**config.mk**
```make
export PLATFORM = asap7
export DESIGN_NAME = imemory_stage_flat
export DESIGN_NICKNAME = d
export VERILOG_FILES = /design/src/rtl/imemory_stage_pkg.sv /design/src/rtl/imemory_stage_if.sv /design/src/rtl/imemory_stage_idata_memory.sv /design/src/rtl/imemory_stage.sv /design/src/flat_wrapper.sv
export SDC_FILE = /design/constraint.sdc
export NUM_CORES = 2
export LEC_CHECK = 0
export ABC_AREA = 1
export BUFFER_PORTS_ARGS = -buffer_cell BUFx2_ASAP7_75t_R
export CAP_MARGIN = 20
export CORE_MARGIN = 1
export CORE_UTILIZATION = 60
export CORNER = BC
export CTS_BUF_LIST = BUFx2_ASAP7_75t_R
export DETAILED_ROUTE_END_ITERATION = 6
export GPL_ROUTABILITY_DRIVEN = 0
export PLACE_DENSITY_LB_ADDON = 0.25
export SYNTH_ARGS = -nofsm -noshare
export SYNTH_HDL_FRONTEND = slang
export SYNTH_HIERARCHICAL = 1
export SYNTH_MINIMUM_KEEP_SIZE = 0
export SYNTH_SLANG_ARGS = --single-unit
```
**constraint.sdc**
```tcl
# times in ps, capacitances in fF
create_clock -name clk -period 270 [get_ports clk]
set_input_delay 27 -clock clk [delete_from_list [all_inputs] [get_ports clk]]
set_output_delay 27 -clock clk [all_outputs]
set_load 1 [all_outputs]
```
**src/rtl/imemory_stage_pkg.sv**
```systemverilog
// ----------------------------------------------------------------------------
// imemory_stage_pkg
// Shared types and helpers for the LEGv8 memory-access stage.
//   word_t     : 64-bit datapath word.
//   reg_idx_t  : architectural register number (X0..X31).
//   access_e   : classification of the instruction presented to the stage.
//   memwb_t    : MEM/WB pipeline register contents (except the loaded data,
//                which is registered inside the data memory).
//   is_aligned / in_range : address qualification helpers.
// ----------------------------------------------------------------------------
package imemory_stage_pkg;

    localparam int WORD_BITS    = 64;
    localparam int REG_BITS     = 5;
    localparam int BYTE_OFFSET  = 3;    // 8 bytes per data word

    typedef logic [WORD_BITS-1:0] word_t;
    typedef logic [REG_BITS-1:0]  reg_idx_t;

    typedef enum logic [1:0] {
        ACC_NONE    = 2'd0,   // no memory access (R-type, branch, bubble)
        ACC_LOAD    = 2'd1,   // legal LDUR
        ACC_STORE   = 2'd2,   // legal STUR
        ACC_ILLEGAL = 2'd3    // misaligned, out of range, or read+write
    } access_e;

    typedef struct packed {
        logic     valid;
        logic     reg_write;
        logic     mem_to_reg;
        reg_idx_t write_reg;
        word_t    alu_result;
    } memwb_t;

    // Data words are 8 bytes; any low-order byte offset is misaligned.
    function automatic logic is_aligned(word_t addr);
        return addr[BYTE_OFFSET-1:0] == '0;
    endfunction

    // In range when nothing above the word-index field is set.
    function automatic logic in_range(word_t addr, int unsigned addr_bits);
        return (addr >> (addr_bits + BYTE_OFFSET)) == '0;
    endfunction

endpackage

```
**src/rtl/imemory_stage_if.sv**
```systemverilog
// ----------------------------------------------------------------------------
// imemory_stage_if
// Bundles the execute -> memory inputs and the memory -> fetch/writeback
// outputs of the memory-access stage.
//   master : the upstream side (execute stage / hazard unit / testbench)
//   slave  : the memory-access stage itself
// Inputs to the stage : valid_in, stall, flush, alu_result_in, read_data2_in,
//                       branch_target_in, zero_in, mem_read_in, mem_write_in,
//                       branch_in, uncond_branch_in, mem_to_reg_in,
//                       reg_write_in, write_reg_in
// Outputs of the stage: pc_src, branch_target (combinational), read_data,
//                       alu_result, mem_to_reg, reg_write, write_reg,
//                       valid_out (MEM/WB), mem_error (sticky)
// ----------------------------------------------------------------------------
interface imemory_stage_if;
    import imemory_stage_pkg::*;

    logic     valid_in;
    logic     stall;
    logic     flush;
    word_t    alu_result_in;
    word_t    read_data2_in;
    word_t    branch_target_in;
    logic     zero_in;
    logic     mem_read_in;
    logic     mem_write_in;
    logic     branch_in;
    logic     uncond_branch_in;
    logic     mem_to_reg_in;
    logic     reg_write_in;
    reg_idx_t write_reg_in;

    logic     pc_src;
    word_t    branch_target;
    word_t    read_data;
    word_t    alu_result;
    logic     mem_to_reg;
    logic     reg_write;
    reg_idx_t write_reg;
    logic     valid_out;
    logic     mem_error;

    modport master (
        output valid_in, stall, flush, alu_result_in, read_data2_in,
               branch_target_in, zero_in, mem_read_in, mem_write_in,
               branch_in, uncond_branch_in, mem_to_reg_in, reg_write_in,
               write_reg_in,
        input  pc_src, branch_target, read_data, alu_result, mem_to_reg,
               reg_write, write_reg, valid_out, mem_error
    );

    modport slave (
        input  valid_in, stall, flush, alu_result_in, read_data2_in,
               branch_target_in, zero_in, mem_read_in, mem_write_in,
               branch_in, uncond_branch_in, mem_to_reg_in, reg_write_in,
               write_reg_in,
        output pc_src, branch_target, read_data, alu_result, mem_to_reg,
               reg_write, write_reg, valid_out, mem_error
    );

endinterface

```
**src/rtl/imemory_stage_idata_memory.sv**
```systemverilog
// ----------------------------------------------------------------------------
// idata_memory
// DMEM_WORDS x 64-bit data memory with synchronous write, registered read
// and synchronous clear on reset.
//   clk, reset_n : clock, synchronous active-low reset (clears every word)
//   addr         : word index shared by read and write
//   wr_en/wr_data: write the word at addr on the rising edge
//   rd_en        : capture mem[addr] into rd_data; when low, capture 0
//   hold         : keep rd_data unchanged (pipeline stall)
//   rd_data      : registered read data, one cycle after the request
// ----------------------------------------------------------------------------
module idata_memory
    import imemory_stage_pkg::*;
#(
    parameter int DMEM_WORDS = 32,
    parameter int ADDR_BITS  = 5
) (
    input  logic                 clk,
    input  logic                 reset_n,
    input  logic [ADDR_BITS-1:0] addr,
    input  logic                 wr_en,
    input  word_t                wr_data,
    input  logic                 rd_en,
    input  logic                 hold,
    output word_t                rd_data
);

    word_t mem [DMEM_WORDS];

    // NOTE: the array must be cleared on reset, so it is built from
    // resettable flops rather than a RAM macro; a RAM cannot be reset this way.
    always_ff @(posedge clk) begin
        if (!reset_n) begin
            for (int i = 0; i < DMEM_WORDS; i++) begin
                mem[i] <= '0;
            end
            rd_data <= '0;
        end else begin
            if (wr_en) begin
                mem[addr] <= wr_data;
            end
            // A load and a store never share a cycle, so the read sees the
            // word as left by the previous edge (store-then-load works).
            if (!hold) begin
                rd_data <= rd_en ? mem[addr] : '0;
            end
        end
    end

endmodule

```
**src/rtl/imemory_stage.sv**
```systemverilog
// ----------------------------------------------------------------------------
// imemory_stage
// Memory-access stage of the LEGv8 pipeline. Resolves branches back to fetch,
// performs LDUR/STUR against the internal data memory, and holds the MEM/WB
// pipeline register feeding writeback.
//   clk     : system clock, rising edge
//   reset_n : synchronous active-low reset (MEM/WB, mem_error and memory)
//   bus     : imemory_stage_if.slave, execute inputs and stage outputs
// ----------------------------------------------------------------------------
module imemory_stage
    import imemory_stage_pkg::*;
#(
    parameter int DMEM_WORDS = 32,
    parameter int ADDR_BITS  = 5
) (
    input  logic              clk,
    input  logic              reset_n,
    imemory_stage_if.slave    bus
);

    access_e              access;
    logic [ADDR_BITS-1:0] word_idx;
    logic                 mem_wr_en;
    logic                 mem_rd_en;
    memwb_t               memwb_q;
    logic                 mem_error_q;

    // ------------------------------------------------------------------
    // Branch resolution: combinational, deliberately not gated by stall.
    // ------------------------------------------------------------------
    assign bus.pc_src        = bus.valid_in &
                               (bus.uncond_branch_in | (bus.branch_in & bus.zero_in));
    assign bus.branch_target = bus.branch_target_in;

    // ------------------------------------------------------------------
    // Access classification
    // ------------------------------------------------------------------
    assign word_idx = bus.alu_result_in[ADDR_BITS+BYTE_OFFSET-1:BYTE_OFFSET];

    // NOTE: every output of this block gets a default first, so no path can
    // leave it unassigned and infer a latch.
    always_comb begin
        access = ACC_NONE;
        if (bus.valid_in && (bus.mem_read_in || bus.mem_write_in)) begin
            if (!is_aligned(bus.alu_result_in) ||
                !in_range(bus.alu_result_in, ADDR_BITS) ||
                (bus.mem_read_in && bus.mem_write_in)) begin
                access = ACC_ILLEGAL;
            end else if (bus.mem_write_in) begin
                access = ACC_STORE;
            end else begin
                access = ACC_LOAD;
            end
        end
    end

    // A stalled store is retried on the first unstalled cycle. Load data is
    // zeroed for bubbles and non-loads so writeback never sees stale data.
    assign mem_wr_en = (access == ACC_STORE) && !bus.stall;
    assign mem_rd_en = (access == ACC_LOAD) && !bus.flush;

    idata_memory #(
        .DMEM_WORDS (DMEM_WORDS),
        .ADDR_BITS  (ADDR_BITS)
    ) u_dmem (
        .clk     (clk),
        .reset_n (reset_n),
        .addr    (word_idx),
        .wr_en   (mem_wr_en),
        .wr_data (bus.read_data2_in),
        .rd_en   (mem_rd_en),
        .hold    (bus.stall),
        .rd_data (bus.read_data)
    );

    // ------------------------------------------------------------------
    // MEM/WB register: reset > stall (hold) > flush/invalid (bubble) > capture
    // ------------------------------------------------------------------
    // NOTE: sequential state uses non-blocking assignments so every flop
    // samples pre-edge values regardless of statement order.
    always_ff @(posedge clk) begin
        if (!reset_n) begin
            memwb_q     <= '0;
            mem_error_q <= 1'b0;
        end else if (!bus.stall) begin
            if (bus.flush || !bus.valid_in) begin
                memwb_q <= '0;
            end else begin
                memwb_q.valid      <= 1'b1;
                // A faulting access must not retire a register write.
                memwb_q.reg_write  <= bus.reg_write_in && (access != ACC_ILLEGAL);
                memwb_q.mem_to_reg <= bus.mem_to_reg_in;
                memwb_q.write_reg  <= bus.write_reg_in;
                memwb_q.alu_result <= bus.alu_result_in;
            end
            if (access == ACC_ILLEGAL) begin
                mem_error_q <= 1'b1;
            end
        end
    end

    assign bus.valid_out  = memwb_q.valid;
    assign bus.reg_write  = memwb_q.reg_write;
    assign bus.mem_to_reg = memwb_q.mem_to_reg;
    assign bus.write_reg  = memwb_q.write_reg;
    assign bus.alu_result = memwb_q.alu_result;
    assign bus.mem_error  = mem_error_q;

endmodule

```
**src/flat_wrapper.sv**
```systemverilog
// flat-port wrapper written by rule: the top's interface ports become plain ports
module imemory_stage_flat import imemory_stage_pkg::*;
#(
    parameter int DMEM_WORDS = 32,
    parameter int ADDR_BITS  = 5
)
  (clk, reset_n, bus_valid_in, bus_stall, bus_flush, bus_alu_result_in, bus_read_data2_in, bus_branch_target_in, bus_zero_in, bus_mem_read_in, bus_mem_write_in, bus_branch_in, bus_uncond_branch_in, bus_mem_to_reg_in, bus_reg_write_in, bus_write_reg_in, bus_pc_src, bus_branch_target, bus_read_data, bus_alu_result, bus_mem_to_reg, bus_reg_write, bus_write_reg, bus_valid_out, bus_mem_error);
  imemory_stage_if bus_i ();
  input  logic clk;
  input  logic reset_n;
  input wire logic [$bits(bus_i.valid_in)-1:0] bus_valid_in;
  input wire logic [$bits(bus_i.stall)-1:0] bus_stall;
  input wire logic [$bits(bus_i.flush)-1:0] bus_flush;
  input wire logic [$bits(bus_i.alu_result_in)-1:0] bus_alu_result_in;
  input wire logic [$bits(bus_i.read_data2_in)-1:0] bus_read_data2_in;
  input wire logic [$bits(bus_i.branch_target_in)-1:0] bus_branch_target_in;
  input wire logic [$bits(bus_i.zero_in)-1:0] bus_zero_in;
  input wire logic [$bits(bus_i.mem_read_in)-1:0] bus_mem_read_in;
  input wire logic [$bits(bus_i.mem_write_in)-1:0] bus_mem_write_in;
  input wire logic [$bits(bus_i.branch_in)-1:0] bus_branch_in;
  input wire logic [$bits(bus_i.uncond_branch_in)-1:0] bus_uncond_branch_in;
  input wire logic [$bits(bus_i.mem_to_reg_in)-1:0] bus_mem_to_reg_in;
  input wire logic [$bits(bus_i.reg_write_in)-1:0] bus_reg_write_in;
  input wire logic [$bits(bus_i.write_reg_in)-1:0] bus_write_reg_in;
  output wire logic [$bits(bus_i.pc_src)-1:0] bus_pc_src;
  output wire logic [$bits(bus_i.branch_target)-1:0] bus_branch_target;
  output wire logic [$bits(bus_i.read_data)-1:0] bus_read_data;
  output wire logic [$bits(bus_i.alu_result)-1:0] bus_alu_result;
  output wire logic [$bits(bus_i.mem_to_reg)-1:0] bus_mem_to_reg;
  output wire logic [$bits(bus_i.reg_write)-1:0] bus_reg_write;
  output wire logic [$bits(bus_i.write_reg)-1:0] bus_write_reg;
  output wire logic [$bits(bus_i.valid_out)-1:0] bus_valid_out;
  output wire logic [$bits(bus_i.mem_error)-1:0] bus_mem_error;
  assign bus_i.valid_in = bus_valid_in;
  assign bus_i.stall = bus_stall;
  assign bus_i.flush = bus_flush;
  assign bus_i.alu_result_in = bus_alu_result_in;
  assign bus_i.read_data2_in = bus_read_data2_in;
  assign bus_i.branch_target_in = bus_branch_target_in;
  assign bus_i.zero_in = bus_zero_in;
  assign bus_i.mem_read_in = bus_mem_read_in;
  assign bus_i.mem_write_in = bus_mem_write_in;
  assign bus_i.branch_in = bus_branch_in;
  assign bus_i.uncond_branch_in = bus_uncond_branch_in;
  assign bus_i.mem_to_reg_in = bus_mem_to_reg_in;
  assign bus_i.reg_write_in = bus_reg_write_in;
  assign bus_i.write_reg_in = bus_write_reg_in;
  assign bus_pc_src = bus_i.pc_src;
  assign bus_branch_target = bus_i.branch_target;
  assign bus_read_data = bus_i.read_data;
  assign bus_alu_result = bus_i.alu_result;
  assign bus_mem_to_reg = bus_i.mem_to_reg;
  assign bus_reg_write = bus_i.reg_write;
  assign bus_write_reg = bus_i.write_reg;
  assign bus_valid_out = bus_i.valid_out;
  assign bus_mem_error = bus_i.mem_error;
  imemory_stage #(.DMEM_WORDS(DMEM_WORDS), .ADDR_BITS(ADDR_BITS)) u_core (.clk(clk), .reset_n(reset_n), .bus(bus_i));
endmodule
```
==> summary.txt <==
Hold path
  • WHS Endpoint: u_core/u_dmem/mem[1][41]
  • Hold_sp: bus_read_data2_in[41]
  • HP Class: in -> reg
  • Worst Hold Depth: 7

Setup path
  • Worst reg-to-reg setup slack: 111 ps
  • Reg2reg end: u_core/u_dmem/rd_data[32]
  • Worst EP required: 382 ps
  • Kind of critical path: in -> reg
  • CP endpoint kind: register
  • Worst r2r src: u_core/u_dmem/mem[0][32]
  • Worst Reg-to-Reg Cells: 7
  • Critical-path maximum fanout: 24
  • Startpoint types: input port
  • Critical Path AT: 396 ps

Place
  • Count of input and output buffers: 282
  • Placed Area: 1550 um^2
  • Final HPWL DP: 27700 um
  • Worst slack, placed: -38.7 ps

Status
  • Status: finished with violations
  • Failing checks: negative setup slack

Detailed routing
  • 1st-pass router iterations: 5
  • Routed via count: 117000
  • DR iter-0 viols: 2106
  • Post-route ant nets: 0
  • Vias per std cell: 8.38
  • # DRC: 0
  • DR WL/cell: 3.14 um
  • Total wire length: 44000 um

Power and ir drop
  • Sw Ratio: 0.279
  • LEAKAGE: 0.981 uW
  • Internal: 15400 uW
  • Switching power: 5940 uW
  • Clk pwr share: 0.345
  • Cell area power density: 12800 nW/um^2
  • Sequential share of power: 0.569
  • Peak supply drop: 5.03 mV
  • Gate power share: 0.086

Synth
  • Seq/Total Area, Yosys: 0.418
  • Yosys cell types: 28
  • Syn_area_per_cell: 0.127 um^2
  • Synth Register Bits: 2185
  • Area leader, netlist: DFFHQNx1
  • Post-Syn Area: 1530 um^2
  • Mapped Nets: 12300
  • Syn. warnings: 34
  • Largest cells by area after synthesis: DFFHQNx1 42%, AO22x1 14%, NOR2x1 14%
  • Post-Synthesis Cells: 12100
  • Top cell type's share of synthesized area: 0.418

Global routing
  • GRT Util Overall: 0.187
  • Global-route wire length before repair: 63300 um
  • Largest net degree at the start of global routing: 73
  • Vias in the first global route: 105000
  • GRT Residual Overflow: 0

STA
  • Final worst slack: -14.6 ps
  • Tightest Pin Transition: 238 ps
  • Final setup viols: 102
  • Hold WS: 14.9 ps
  • Fin. Hold Viols: 0
  • Setup_tns: -312 ps
  • Slew Limit Fails: 0
  • Fin crit period: 285 ps
  • Worst slew margin: 0.255
  • Tcrit/Tclk final: 1.05
  • RSZ-0062 raised after global routing: no
  • Fmax: 3.51 GHz
  • Clock skew: 16.8 ps

CTS
  • # H-tree levels: 5
  • Buffer levels on the longest clock path: 4
  • Post-CTS sizing: 0
  • Post-CTS setup buffers: 0
  • CTS tree: done
  • Hold Buf Count CTS: 969
  • Insertion delay to the later sink of the worst-skew pair: 124 ps
  • # clock sinks: 2185
  • Total CTS buffers: 381
  • CTS root buf: BUFx2
  • CTS clock-pin slew for the worst setup and hold paths: 20 ps

Cells and area
  • ANT cells: 0
  • Final net count: 13400
  • Largest register FFs: 2048
  • Final Cell Area: 1670 um^2
  • Util after Layout: 0.660
  • Share of cells above drive strength 1: 0.203
  • Top reg by flops: u_core/u_dmem/mem
  • Area growth syn-to-layout: 9.56%
  • Top Registers: u_core/u_dmem/mem x2048, u_core/bus.alu_result x64, u_core/u_dmem/rd_data x64

Floorplan
  • I/O Pins: 411
  • Row count: 186
  • Area of the core: 2530 um^2
  • Starting density of the core: 0.603
  • Die W: 52.4 um
  • Die height: 52.4 um
  • Die area: 2750 um^2

Job
  • MaxCap Viol Count: 0
[logic make-up after synthesis]
| logic type | after synthesis | synth area share |
|---|---|---|
| simple gates | 2701 | 0.156 |
| buf+inv | 3374 | 0.121 |
| compound gates | 3796 | 0.306 |
| flops | 2185 | 0.418 |
[cell usage in the layout (no fill, tap or decap)]
master / count
NOR2x1: 2339
INVx1: 2192
DFFHQNx1: 2185
BUFx2: 1799
AO22x1: 1591
OAI21x1: 1089
AOI21x1: 586
AO32x1: 512
BUFx3: 340
BUFx6f: 320
NAND2x1: 210
AND2x2: 105
INVx2: 78
NOR2x2: 25
AO22x2: 15
INVx4: 8
INVx3: 7
AND3x2: 7
BUFx24: 6
OR3x4: 5
AND4x1: 4
BUFx8: 2
OA21x2: 2
NAND3x1: 1
NOR3x1: 1
OR2x2: 1
AND5x1: 1
AND3x4: 1
AO21x1: 1
INVx6: 1
CKINVDCx16: 1
AND4x2: 1
[stage by stage]
step                instances  total power (uW)
floorplan               12100             13700
global placement        12400             14100
detailed placement      12400             14100
CTS                     14000             21200
global route            14000             21700
finish                  14000             21300
[how the worst max path moves through the flow]
stage / start / to / slack [ps] / cells after the start
floorplan: bus_alu_result_in[43] / u_core/u_dmem/mem[23][0] / 15 / 13
global placement: bus_alu_result_in[26] / u_core/u_dmem/mem[28][19] / -37 / 13
detailed placement: bus_alu_result_in[31] / u_core/u_dmem/mem[15][4] / -39 / 12
CTS: bus_alu_result_in[56] / u_core/u_dmem/mem[29][7] / 28 / 19
global route: bus_alu_result_in[42] / u_core/u_dmem/mem[21][3] / 3 / 19
finish: bus_alu_result_in[42] / u_core/u_dmem/mem[21][3] / -15 / 19
[worst max-delay path, stage by stage]
cell and delay, ps:
BUFx2 12, BUFx2 14, BUFx2 14, BUFx2 14
BUFx2 14, BUFx2 15, NOR2x1 11, NAND2x1 9
NOR2x1 10, AND2x2 18, NAND2x1 10, OR2x2 20
NOR2x1 23, AND4x1 43, AND2x2 28, NOR2x2 17
BUFx6f 20, AO22x1 34, BUFx2 14
[layer usage]
metal,vias up,track usage,wire length [um]
M1,41800,-,-
M3,10500,0.390,21500
M7,-,0.000543,16
M2,63300,0.417,13600
M5,59,0.0543,2050
M4,1690,0.0521,6800
M6,6,0.000947,44
[power groups by stage]
stage | Clock (uW) | Sequential (uW) | Combinational (uW)
2_1_floorplan | 0 | 12600 | 1050
3_3_place_gp | 0 | 12600 | 1490
3_5_place_dp | 0 | 12600 | 1490
4_1_cts | 7270 | 12100 | 1760
5_1_grt | 7720 | 12100 | 1850
6_report | 7360 | 12100 | 1830
[cell usage after synthesis]
master       n
AND2x2     105
AND3x1       7
AND3x4       1
AND4x1       5
AND5x1       1
AO21x1       1
AO22x1    1591
AO22x2      15
AO32x1     512
AOI21x1    586
BUFx2     1079
BUFx3       68
BUFx4        8
BUFx5        2
BUFx6f      17
DFFHQNx1  2185
INVx1     2194
INVx2        5
INVx6        1
NAND2x1    210
NAND3x1      1
NOR2x1    2354
NOR2x2      10
NOR3x1       1
OA21x2       2
OAI21x1   1089
OR2x2        1
OR3x1        5
[layout make-up]
class                   count  area (um^2)
multi-input cells        6497          705
flip-flops and latches   2185          637
fillers                 12700          859
clock inverters            87         5.35
repair buffers           1926          171
inverters                2200         96.8
well taps                 560         16.3
clock buffers             541         39.4
No activity file was read; power rests on OpenSTA's default activity.
